==> src/rtl/pipe_hazard_ctrl_pkg.sv <==
`default_nettype none
// ============================================================================
// pipe_pkg : shared FSM state type and forward-select codes for the hazard unit
// Rev 1.0
// ============================================================================
package pipe_pkg;

  typedef enum logic [0:0] {
    RUN      = 1'b0,
    MEM_WAIT = 1'b1
  } pipeState_t;

  localparam int FWD_REG   = 0;
  localparam int FWD_EXMEM = 1;
  localparam int FWD_MEMWB = 2;

endpackage
`default_nettype wire

==> src/rtl/pipe_hazard_ctrl_fwd_select.sv <==
`default_nettype none
// ============================================================================
// fwd_select : picks the youngest writing stage whose destination matches src
// Rev 1.0
// ============================================================================
module fwd_select
  import pipe_pkg::*;
#(
  parameter int REG_ADDR_W = 5,
  parameter int FWD_STAGES = 2,
  parameter int FSEL_W     = $clog2(FWD_STAGES + 1)
) (
  input  logic [REG_ADDR_W-1:0]            srcReg,
  input  logic [FWD_STAGES*REG_ADDR_W-1:0] fwdRd,
  input  logic [FWD_STAGES-1:0]            fwdWe,
  output logic [FSEL_W-1:0]                sel
);

  logic [FWD_STAGES-1:0] w_match;

  genvar gK;
  generate
    for (gK = 0; gK < FWD_STAGES; gK++) begin : g_match
      assign w_match[gK] = fwdWe[gK]
                         && (fwdRd[gK*REG_ADDR_W +: REG_ADDR_W] != '0)
                         && (fwdRd[gK*REG_ADDR_W +: REG_ADDR_W] == srcReg);
    end
  endgenerate

  // Walk from the oldest stage down so the youngest match wins.
  always_comb begin
    sel = FSEL_W'(FWD_REG);
    for (int k = FWD_STAGES - 1; k >= 0; k--) begin
      if (w_match[k]) sel = FSEL_W'(k + 1);
    end
  end

endmodule
`default_nettype wire

==> src/rtl/pipe_hazard_ctrl.sv <==
`default_nettype none
// ============================================================================
// pipe_hazard_ctrl : stall / flush / forward control for the integer pipeline
// Optional stall performance counter enabled by macro PIPE_PERF_CNT_EN.
// Rev 1.0
// ============================================================================
module pipe_hazard_ctrl
  import pipe_pkg::*;
#(
  parameter int REG_ADDR_W  = 5,
  parameter int FWD_STAGES  = 2,
  parameter int MEM_TIMEOUT = 255,
  localparam int FSEL_W     = $clog2(FWD_STAGES + 1)
) (
  input  logic                             clk,
  input  logic                             rst,
  input  logic [REG_ADDR_W-1:0]            id_rs,
  input  logic [REG_ADDR_W-1:0]            id_rt,
  input  logic                             id_uses_rs,
  input  logic                             id_uses_rt,
  input  logic                             id_jump,
  input  logic                             id_branch,
  input  logic                             id_taken,
  input  logic [REG_ADDR_W-1:0]            ex_rs,
  input  logic [REG_ADDR_W-1:0]            ex_rt,
  input  logic [REG_ADDR_W-1:0]            ex_rd,
  input  logic                             ex_reg_write,
  input  logic                             ex_mem_read,
  input  logic [FWD_STAGES*REG_ADDR_W-1:0] fwd_rd,
  input  logic [FWD_STAGES-1:0]            fwd_we,
  input  logic                             dmem_req,
  input  logic                             dmem_ready,
  output logic                             pc_ld,
  output logic                             if_id_write,
  output logic                             if_id_flush,
  output logic                             id_ex_bubble,
  output logic                             pipe_en,
  output logic [FSEL_W-1:0]                fwd_a,
  output logic [FSEL_W-1:0]                fwd_b,
  output logic                             mem_timeout,
  output logic [31:0]                      stall_cnt
);

  localparam int WAIT_W = (MEM_TIMEOUT < 1) ? 1 : $clog2(MEM_TIMEOUT + 1);

  pipeState_t        r_state;
  logic [WAIT_W-1:0] r_waitCnt;
  logic              r_memTimeout;

  logic              w_frozen;
  logic              w_loadUse;
  logic              w_branchHaz;
  logic              w_redirect;
  logic [WAIT_W-1:0] w_waitNext;

  assign w_frozen    = dmem_req && !dmem_ready;
  assign w_loadUse   = ex_mem_read && (ex_rd != '0)
                     && ((id_uses_rs && (id_rs == ex_rd)) || (id_uses_rt && (id_rt == ex_rd)));
  assign w_branchHaz = id_branch && ex_reg_write && (ex_rd != '0)
                     && ((ex_rd == id_rs) || (ex_rd == id_rt));
  assign w_redirect  = id_jump || (id_branch && id_taken);
  assign w_waitNext  = (r_waitCnt == '1) ? r_waitCnt : r_waitCnt + WAIT_W'(1);

  // Freeze outranks hazards, hazards outrank redirects.
  always_comb begin
    pc_ld        = 1'b1;
    if_id_write  = 1'b1;
    if_id_flush  = 1'b0;
    id_ex_bubble = 1'b0;
    pipe_en      = 1'b1;
    if (w_frozen) begin
      pc_ld       = 1'b0;
      if_id_write = 1'b0;
      pipe_en     = 1'b0;
    end else if (w_loadUse || w_branchHaz) begin
      pc_ld        = 1'b0;
      if_id_write  = 1'b0;
      id_ex_bubble = 1'b1;
    end else if (w_redirect) begin
      if_id_flush = 1'b1;
    end
  end

  always_ff @(posedge clk) begin
    if (!rst) begin
      r_state      <= RUN;
      r_waitCnt    <= '0;
      r_memTimeout <= 1'b0;
    end else begin
      case (r_state)
        RUN: begin
          if (w_frozen) begin
            r_state   <= MEM_WAIT;
            r_waitCnt <= '0;
          end
        end
        MEM_WAIT: begin
          r_waitCnt <= w_waitNext;
          if (32'(w_waitNext) >= 32'(MEM_TIMEOUT)) r_memTimeout <= 1'b1;
          if (dmem_ready) r_state <= RUN;
        end
        default: r_state <= RUN;
      endcase
    end
  end

  assign mem_timeout = r_memTimeout;

`ifdef PIPE_PERF_CNT_EN
  logic [31:0] r_stallCnt;

  always_ff @(posedge clk) begin
    if (!rst) begin
      r_stallCnt <= '0;
    end else if (!pc_ld && (r_stallCnt != 32'hFFFF_FFFF)) begin
      r_stallCnt <= r_stallCnt + 32'd1;
    end
  end

  assign stall_cnt = r_stallCnt;
`else
  assign stall_cnt = '0;
`endif

  fwd_select #(
    .REG_ADDR_W (REG_ADDR_W),
    .FWD_STAGES (FWD_STAGES),
    .FSEL_W     (FSEL_W)
  ) u_fwdA (
    .srcReg (ex_rs),
    .fwdRd  (fwd_rd),
    .fwdWe  (fwd_we),
    .sel    (fwd_a)
  );

  fwd_select #(
    .REG_ADDR_W (REG_ADDR_W),
    .FWD_STAGES (FWD_STAGES),
    .FSEL_W     (FSEL_W)
  ) u_fwdB (
    .srcReg (ex_rt),
    .fwdRd  (fwd_rd),
    .fwdWe  (fwd_we),
    .sel    (fwd_b)
  );

endmodule
`default_nettype wire

==> config.mk <==
export PLATFORM = ihp-sg13g2
export DESIGN_NAME = pipe_hazard_ctrl
export DESIGN_NICKNAME = d
export VERILOG_FILES = /design/src/rtl/pipe_hazard_ctrl_pkg.sv /design/src/rtl/pipe_hazard_ctrl_fwd_select.sv /design/src/rtl/pipe_hazard_ctrl.sv
export SDC_FILE = /design/constraint.sdc
export NUM_CORES = 1
export LEC_CHECK = 0
export BUFFER_PORTS_ARGS = -buffer_cell sg13g2_buf_2
export CORE_MARGIN = 18
export CORE_UTILIZATION = 47
export DETAILED_ROUTE_END_ITERATION = 10
export GPL_ROUTABILITY_DRIVEN = 0
export PLACE_DENSITY = 0.87
export SETUP_SLACK_MARGIN = 0.1
export SYNTH_ARGS = -nofsm -noshare
export SYNTH_HDL_FRONTEND = slang
export SYNTH_HIERARCHICAL = 1
export SYNTH_SLANG_ARGS = --single-unit
==> constraint.sdc <==
create_clock -name clk -period 1.62 [get_ports clk]
set_input_delay 0.162 -clock clk [delete_from_list [all_inputs] [get_ports clk]]
set_output_delay 0.162 -clock clk [all_outputs]
set_load 0.01 [all_outputs]
==> flow_summary.toml, run 1 <==
[placed_design]
place_ws_ns = 0.5552
portBuffers = 57
dp_hpwl_mm = 4.320
placed_area_um2 = 2576

[sta]
rsz0062_at_grt = "false"
timing.fmax_ghz = 0.9472
layout_setup_ws_ns = 0.5643
setup_tns_ns = 0
tightest_slew_ns = 0.1981
hold_violations = 0
worst_hold_slack_ns = 0.1305
worst_clock_skew_ns = 0.001038
setup_viol = 0
fin_crit_ns = 1.056
post-route-period-util_pct = 65.17
drv_fanout = 0
drv_slew = 0
max-slew-margin-rel_pct = 92.10

[status]
status = "finished, final reports clean"

[clock_network]
root_buffer = "buf_2"
clkTransAtPathRegs_ns = 0.05
cts_num_sinks = 10
holdBufCountCts = 0
cts_htree_levels = 1
cts-resized-gates = 0
cts_buffer_depth = 2
cts_tree = "done"
postCtsSetupRepairBufs = 0
clock_latency_ns = 0.16
numCtsBuffers = 3

[detailed_routing]
firstDrtPassIters = 4
wl_metal4_um = 50
drc_errors = 0
wire_per_inst_um = 21.46
drt_wl_total_mm = 4.851
detail-route-antenna-nets = 0
metal2Wirelength_mm = 2.854
drt_first_iter_violations = 51
route.vias.total = 1073
wl_metal3_mm = 1.947
vias_per_cell = 4.748

[synth]
synthTopCellsByArea = "dfrbpq_1, xor2_1, buf_1"
synth_cells = 159
synth_top_area_share_pct = 24.39
yosysMostFrequentCell = "buf_1"
synth_comb_area_leader = "simple AND/OR/NAND/NOR gates"
syn_area_per_cell_um2 = 12.63
yosys.area_share.simple_pct = 31.89
synth_ff_type = "dfrbpq_1"
synth-xor-area-share_pct = 17.35
synthMuxAreaShare_pct = 0.9937
synth-compound-area-share_pct = 11.38
ys_seq_area_share_pct = 24.39
netlist-cell-type-count = 29
yosysWarnings = 5
yosys-top-cells-count = "buf_1, xor2_1, a21oi_1"
synth.cell_area_um2 = 2009
ys_ff_latch = 10
synth_largest_area_cell = "dfrbpq_1"

[worst_setup_path]
r2r_setup_slack_ns = 0.63
r2r_start = "r_state"
cp-startpoint = "ex_rd[2]"
cp_common_cell = "buf_2"
worstPathMaxFanout = 4
setup.worst_path.class = "primary input to primary output"
slowest_delay_ns = 0.17
reg2reg_depth = 4
end_kind = "primary output"
cp.required_ns = 1.46
setup.worst_path.end = "if_id_write"
start_kind = "primary input"
critPathArrivalTime_ns = 0.89
rr_endpoint = "r_waitCnt[6]"
path_cells = "buf_2 > nor4_2 > a221oi_1 > a22oi_1 > and2_1 > buf_2"
slowest_stage = "nor4_2"

[die]
rows = 17
dieHeight_um = 101.4
initial_core_util_pct = 48.24
die_w_um = 101.4
core_um2 = 4164
dieArea_um2 = 10280
n_tap_cell = 0
top_level_ports = 90

[global_routing]
grt_pass1_wl_mm = 7.264
gr-usage-all-layers_pct = 6.323
grt.overflow.total = 0
antenna_found_initial = 0
grt_pass1_vias = 1118
grt_max_degree = 9

[run]
cap_viol_max_count = 0

[pwr]
finalPower_mw = 0.5721
p_leak_nw = 106.4
vdd_drop_max_v = 0.002566
power_density_nw_per_um2 = 219.7

[cells_and_area]
finalInstanceArea_um2 = 2604
final_nets = 276
synthToLayoutAreaGrowth_pct = 29.63
antenna-diode-count = 0
drive_gt1_share_pct = 30.97

[min_path]
min_path_type = "primary input to register"
## worst max-delay path, delay by kind of cell
family	cells	cell delay, ns
buffers and inverters	2	0.17
and+or+nand+nor	2	0.30
AOI/OAI and AO/OA	2	0.26
## per-stage QoR
step / util (%) / std cells
finish: 62.53 / 226
global route: 62.53 / 226
CTS: 62.53 / 226
detailed placement: 61.87 / 223
global placement: 61.87 / 223
floorplan: - / 199
## power breakdown
group          switching (mW)  internal (mW)
clock network          0.0480         0.0368
registers             0.00235          0.335
logic                  0.0803         0.0696
total                   0.131          0.441
## how the worst min path moves through the flow
stage,cells after the start,to,from,slack [ns]
floorplan,1,r_state,dmem_ready,0.22
global placement,2,mem_timeout,mem_timeout,0.27
detailed placement,2,mem_timeout,mem_timeout,0.29
CTS,2,r_state,dmem_ready,0.13
global route,2,r_state,dmem_ready,0.12
finish,2,r_state,dmem_ready,0.13
## cells by family (layout without fill, tap and decap cells)
logic type	Yosys count	count (layout)
XOR/XNOR	24	24
other	2	42
flip-flops	10	10
AND/OR/NAND/NOR	61	61
buffers and inverters	38	65
AO/OA/AOI/OAI	23	23
multiplexers	1	1
## registers in the layout, summed over array words and instances, names as in the netlist
register and count:
r_state 1, r_waitCnt 8, mem_timeout 1
## cell type report
| cell class | instances | area (um^2) |
|---|---|---|
| timing repair buffer | 57 | 517.1 |
| sequential | 10 | 489.9 |
| inverter | 5 | 27.22 |
| tie | 42 | 304.8 |
| fill | 249 | 1560 |
| clock buffer | 3 | 27.22 |
| multi-input combinational | 109 | 1237 |
## placed cells by master, fill, tap and decap left out, types with 5 or more instances in the layout
cell      count
nand2_1       8
nor3_1        9
tiehi        10
a21oi_1      12
tielo        32
o21ai_1       5
nor3_2        5
nor2_1        7
xor2_1       20
buf_2        60
dfrbpq_1     10
inv_1         5
nand3_1       5
## routing by layer
metal	up-vias	share of wire (%)	global-route usage (%)
Metal1	616	-	-
Metal4	0	1.0	0
Metal3	13	40	9.050
Metal5	-	0	0
Metal2	444	59	17.44
Note: power is estimated with default switching activity, not from simulation.
==> run 2, diff against run 1 <==
--- a/config.mk
+++ b/config.mk
@@ -7,10 +7,10 @@
 export LEC_CHECK = 0
 export BUFFER_PORTS_ARGS = -buffer_cell sg13g2_buf_2
 export CORE_MARGIN = 18
-export CORE_UTILIZATION = 47
+export CORE_UTILIZATION = 40
 export DETAILED_ROUTE_END_ITERATION = 10
 export GPL_ROUTABILITY_DRIVEN = 0
-export PLACE_DENSITY = 0.87
+export PLACE_DENSITY = 0.79
 export SETUP_SLACK_MARGIN = 0.1
 export SYNTH_ARGS = -nofsm -noshare
 export SYNTH_HDL_FRONTEND = slang
==> constraint.sdc (replaced) <==
create_clock -name clk -period 0.88 [get_ports clk]
set_input_delay 0.088 -clock clk [delete_from_list [all_inputs] [get_ports clk]]
set_output_delay 0.088 -clock clk [all_outputs]
set_load 0.01 [all_outputs]
==> flow_summary.toml, run 2 (synthesis results as in run 1) <==
[placed_design]
placed_cells = 233
dp_hpwl_mm = 4.653
portBuffers = 57

[pwr]
p_leak_nw = 126.2
p_sw_share_pct = 21.92
power_density_nw_per_um2 = 384.3
vdd_drop_max_v = 0.004223
p_clk_share_pct = 19.4
share_comb_of_total_power_pct = 30.6
seq_power_share_pct = 50.0
p_int_mw = 0.9717
power.switching_mw = 0.2728

[detailed_routing]
drt_first_iter_violations = 86
wl_metal4_um = 275
detail-route-antenna-nets = 0
drc_errors = 0
route.vias.total = 1193
wl_metal3_mm = 2.212
vias_per_cell = 4.909
metal2Wirelength_mm = 3.529
routed.top_layer = "Metal4"
drt_wl_total_mm = 6.017
firstDrtPassIters = 4
wire_per_inst_um = 24.76

[cells_and_area]
largest_register = "r_waitCnt"
final_nets = 292
drive_gt1_share_pct = 38.68
layout_commonest_cell = "buf_2"
largest_reg_flops = 8
antenna-diode-count = 0
fin_cells = 243
final_cell_mix = "buf_2, tielo, xor2_1"
synthToLayoutAreaGrowth_pct = 61.25

[worst_setup_path]
cp_common_cell = "buf_2"
path_cells = "nand3_1 > buf_2 > buf_2 > buf_2 > nor2_2 > a21oi_2 > nor2_1"
cp_num_buf_inv = 3
slowest_stage = "dfrbpq_2"
cp.required_ns = 0.93
critPathArrivalTime_ns = 0.92
crit_family = "buffers and inverters"
setup.worst_path.class = "register to register"
worstPathMaxFanout = 3
start_kind = "register"
slowest_delay_ns = 0.20
end_kind = "register"

[die]
top_level_ports = 90
die_w_um = 106.9
rows = 18
dieArea_um2 = 11420
dieHeight_um = 106.9
initial_core_util_pct = 41.84
core_um2 = 4801
n_tap_cell = 0

[global_routing]
grt_max_degree = 8
grt_pass1_vias = 1153
antenna_found_initial = 0
gr-usage-all-layers_pct = 6.674
grt.overflow.total = 0
grt_pass1_wl_mm = 8.049

[sta]
drv_slew = 0
rsz0062_at_grt = "true"
post-route-period-util_pct = 99.52
timing.fmax_ghz = 1.142
setup_viol = 0
setup_tns_ns = 0
fin_crit_ns = 0.8758
hold_violations = 0
max-slew-margin-rel_pct = 92.91
tightest_slew_ns = 0.1777
worst_clock_skew_ns = 0.0003431
drv_fanout = 0

[clock_network]
holdBufCountCts = 0
cts_tree = "done"
clkTransAtPathRegs_ns = 0.04
cts_num_sinks = 10
cts_buffer_depth = 2
root_buffer = "buf_4"
cts_htree_levels = 1
numCtsBuffers = 3
clock_latency_ns = 0.17

[run]
cap_viol_max_count = 0

[min_path]
min_path_type = "primary input to register"

[status]
status = "finished, final reports clean"
[run 2: changes by cell type in the layout (fill, tap and decap cells not counted), sizes merged]
cell  before  now
buf       60   77
[run 2: final timing paths]
kind | to | from | slack, ns | cells past startpoint
worst max-delay path | mem_timeout | r_state | 0.004 | 7
worst min-delay path | r_state | dmem_ready | 0.05 | 2
worst max register to register | mem_timeout | r_state | 0.004 | 7
worst min register to register | mem_timeout | mem_timeout | 0.29 | 2
[run 2: area by class of cell]
| class | count | area, um^2 |
|---|---|---|
| Fill cell | 236 | 1562 |
| Timing Repair Buffer | 73 | 1038 |
| Multi-Input combinational cell | 109 | 1323 |
| Tie cell | 42 | 304.8 |
| Clock buffer | 4 | 50.80 |
| Sequential cell | 10 | 495.3 |
| Inverter | 5 | 27.22 |
[run 2: per-layer routing]
| layer | up-vias | track usage, % |
|---|---|---|
| Metal5 | - | 0 |
| Metal4 | 0 | 0 |
| Metal1 | 653 | - |
| Metal3 | 35 | 9.186 |
| Metal2 | 505 | 18.70 |
[run 2: per-stage QoR]
stage / hold slack, ns / instance area [um^2] / worst slack (ns) / total power, mW / util [%]
after floorplan: 0.1467 / 2308 / 0.1000 / 0.7982 / -
after global placement: 0.2271 / 2660 / -0.001210 / 0.8994 / 55.40
after detailed placement: 0.2256 / 2660 / -0.01288 / 0.9041 / 55.40
after CTS: 0.04477 / 2957 / 0.01836 / 1.189 / 61.60
after global routing: 0.04078 / 3239 / -0.05675 / 1.304 / 67.46
final: 0.04874 / 3239 / 0.004190 / 1.245 / 67.46
[run 2: power by group through the flow]
stage	registers, mW	clock network (mW)	logic (mW)
2_1_floorplan	0.631	0	0.168
3_3_place_gp	0.629	0	0.271
3_5_place_dp	0.629	0	0.275
4_1_cts	0.622	0.249	0.318
5_1_grt	0.622	0.273	0.409
6_report	0.623	0.241	0.381
[run 2: timing repair]
| action | in CTS | in global routing |
|---|---|---|
| endpoints found under the setup margin | 16 | 17 |
| resized for setup | 24 | 24 |
| setup buffers | 4 | 2 |
| pin swaps | 25 | 21 |
==> run 3, diff against run 2 <==
--- a/config.mk
+++ b/config.mk
@@ -7,12 +7,11 @@
 export LEC_CHECK = 0
 export BUFFER_PORTS_ARGS = -buffer_cell sg13g2_buf_2
 export CORE_MARGIN = 18
-export CORE_UTILIZATION = 40
+export CORE_UTILIZATION = 39
 export DETAILED_ROUTE_END_ITERATION = 10
 export GPL_ROUTABILITY_DRIVEN = 0
-export PLACE_DENSITY = 0.79
+export PLACE_DENSITY = 0.78
 export SETUP_SLACK_MARGIN = 0.1
 export SYNTH_ARGS = -nofsm -noshare
 export SYNTH_HDL_FRONTEND = slang
-export SYNTH_HIERARCHICAL = 1
 export SYNTH_SLANG_ARGS = --single-unit
==> flow_summary.toml, run 3 <==
[global_routing]
grt_pass1_vias = 1336
grt_pass1_wl_mm = 9.064
gr-usage-all-layers_pct = 7.461
antenna_found_initial = 0
grt_max_degree = 9
grt.overflow.total = 0

[pwr]
vdd_drop_max_v = 0.003410
p_leak_nw = 122.4
power_density_nw_per_um2 = 382.5

[detailed_routing]
drt_wl_total_mm = 6.162
routed.top_layer = "Metal5"
detail-route-antenna-nets = 0
route.vias.total = 1289
wl_metal4_um = 198
metal2Wirelength_mm = 3.696
wire_per_inst_um = 24.16
drc_errors = 0
firstDrtPassIters = 4
vias_per_cell = 5.055
wl_metal3_mm = 2.262
drt_first_iter_violations = 70

[die]
rows = 18
n_tap_cell = 0
dieArea_um2 = 11350
initial_core_util_pct = 40.72
core_um2 = 4768
top_level_ports = 90
die_w_um = 106.6
dieHeight_um = 106.6

[sta]
hold_violations = 0
layout_setup_ws_ns = -0.08292
worst_clock_skew_ns = 0.0001461
tightest_slew_ns = 0.2041
rsz0062_at_grt = "true"
post-route-period-util_pct = 109.4
fin_crit_ns = 0.9629
timing.fmax_ghz = 1.039
drv_slew = 0
drv_fanout = 0
max-slew-margin-rel_pct = 91.86
setup_viol = 5

[synth]
ys_ff_latch = 10
netlist-cell-type-count = 25
yosysWarnings = 1
yosys-top-cells-count = "buf_1, xor2_1, nor2_1"
synth_ff_type = "dfrbpq_1"
synth.cell_area_um2 = 1941
syn_area_per_cell_um2 = 12.37
synth_largest_area_cell = "dfrbpq_1"
synth_top_area_share_pct = 25.24
synthTopCellsByArea = "dfrbpq_1, xor2_1, buf_1"
yosysMostFrequentCell = "buf_1"
synth_cells = 157
ys_seq_area_share_pct = 25.24

[cells_and_area]
final_nets = 305
utilization_pct = 65.79
largest_reg_flops = 8
synthToLayoutAreaGrowth_pct = 61.59
largest_register = "r_waitCnt"
seq_area_um2 = 502.6
final_cell_mix = "buf_2, tielo, buf_1"
drive_gt1_share_pct = 36.08
nFillCells = 250
fin_cells = 255
multi_input_area_um2 = 1290
antenna-diode-count = 0
layout_commonest_cell = "buf_2"

[worst_setup_path]
end_kind = "primary output"
setup.worst_path.class = "primary input to primary output"
start_kind = "primary input"
worstPathMaxFanout = 2
critPathArrivalTime_ns = 0.87
cp.required_ns = 0.79

[placed_design]
placed_cells = 243
dp_hpwl_mm = 4.831
portBuffers = 57

[status]
violations = "setup timing"
status = "finished with violations"

[clock_network]
holdBufCountCts = 0
cts_htree_levels = 1
clkTransAtPathRegs_ns = 0.04
clock_latency_ns = 0.17
cts_num_sinks = 10
cts_buffer_depth = 2
root_buffer = "buf_4"
cts_tree = "done"
numCtsBuffers = 3

[min_path]
min_path_type = "primary input to register"

[run]
cap_viol_max_count = 0
## run 3: cell type report
type / count / area share, %
Multi-Input combinational cell: 107 / 41.12
Clock buffer: 3 / 1.388
Timing Repair Buffer: 89 / 31.06
Tie cell: 42 / 9.717
Inverter: 4 / 0.6940
Sequential cell: 10 / 16.02
## run 3: path summary, 6_finish.rpt
check | from | to | slack (ns) | depth (start not counted)
worst min-delay path | dmem_ready | r_state | 0.04 | 2
worst max register to register | r_waitCnt[4] | r_waitCnt[7] | 0.02 | 5
worst max-delay path | fwd_rd[0] | fwd_b[1] | -0.08 | 6
worst min register to register | mem_timeout | mem_timeout | 0.32 | 2
## run 3: critical path, cell delays in order
cell     delay [ns]
buf_16         0.06
or4_1          0.20
o21ai_1        0.19
nor4_2         0.11
nor4_2         0.11
buf_2          0.12
## run 3: metal layers
metal	track usage (%)	vias to the layer above
Metal4	0.3051	3
Metal2	21.05	571
Metal3	9.947	44
Metal1	-	671
Metal5	0	-
## run 3: metrics by stage
stage / hold slack, ns / setup TNS, ns / total power, mW / area [um^2] / setup WS, ns
finish: 0.04106 / -0.2306 / 1.200 / 3137 / -0.08292
global route: 0.03221 / -0.8904 / 1.257 / 3137 / -0.1498
CTS: 0.03910 / -0.09928 / 1.180 / 3034 / -0.03419
detailed placement: 0.2189 / -0.2432 / 0.9052 / 2693 / -0.06537
global placement: 0.2184 / -0.1148 / 0.8994 / 2693 / -0.02811
floorplan: 0.1467 / 0 / 0.7960 / 2253 / 0.1066
## run 3: report_power, final
part	total, mW	switching (mW)	internal, mW
sequential	0.625	0.00311	0.622
clock	0.230	0.104	0.125
combinational	0.346	0.166	0.179
## run 3: cells by family after synthesis
kind of cell	count (synthesis)	synth area share (%)
buffers and inverters	38	13.83
and+or+nand+nor	56	27.29
DFF	10	25.24
other	2	0.7477
xor gates and xnor gates	28	20.94
AOI/OAI and AO/OA	23	11.95
## run 3: timing repair
action	4_1_cts	5_1_grt
pin swaps	23	21
setup buffers	5	4
endpoints found under the setup margin	16	17
gates resized for setup	27	12
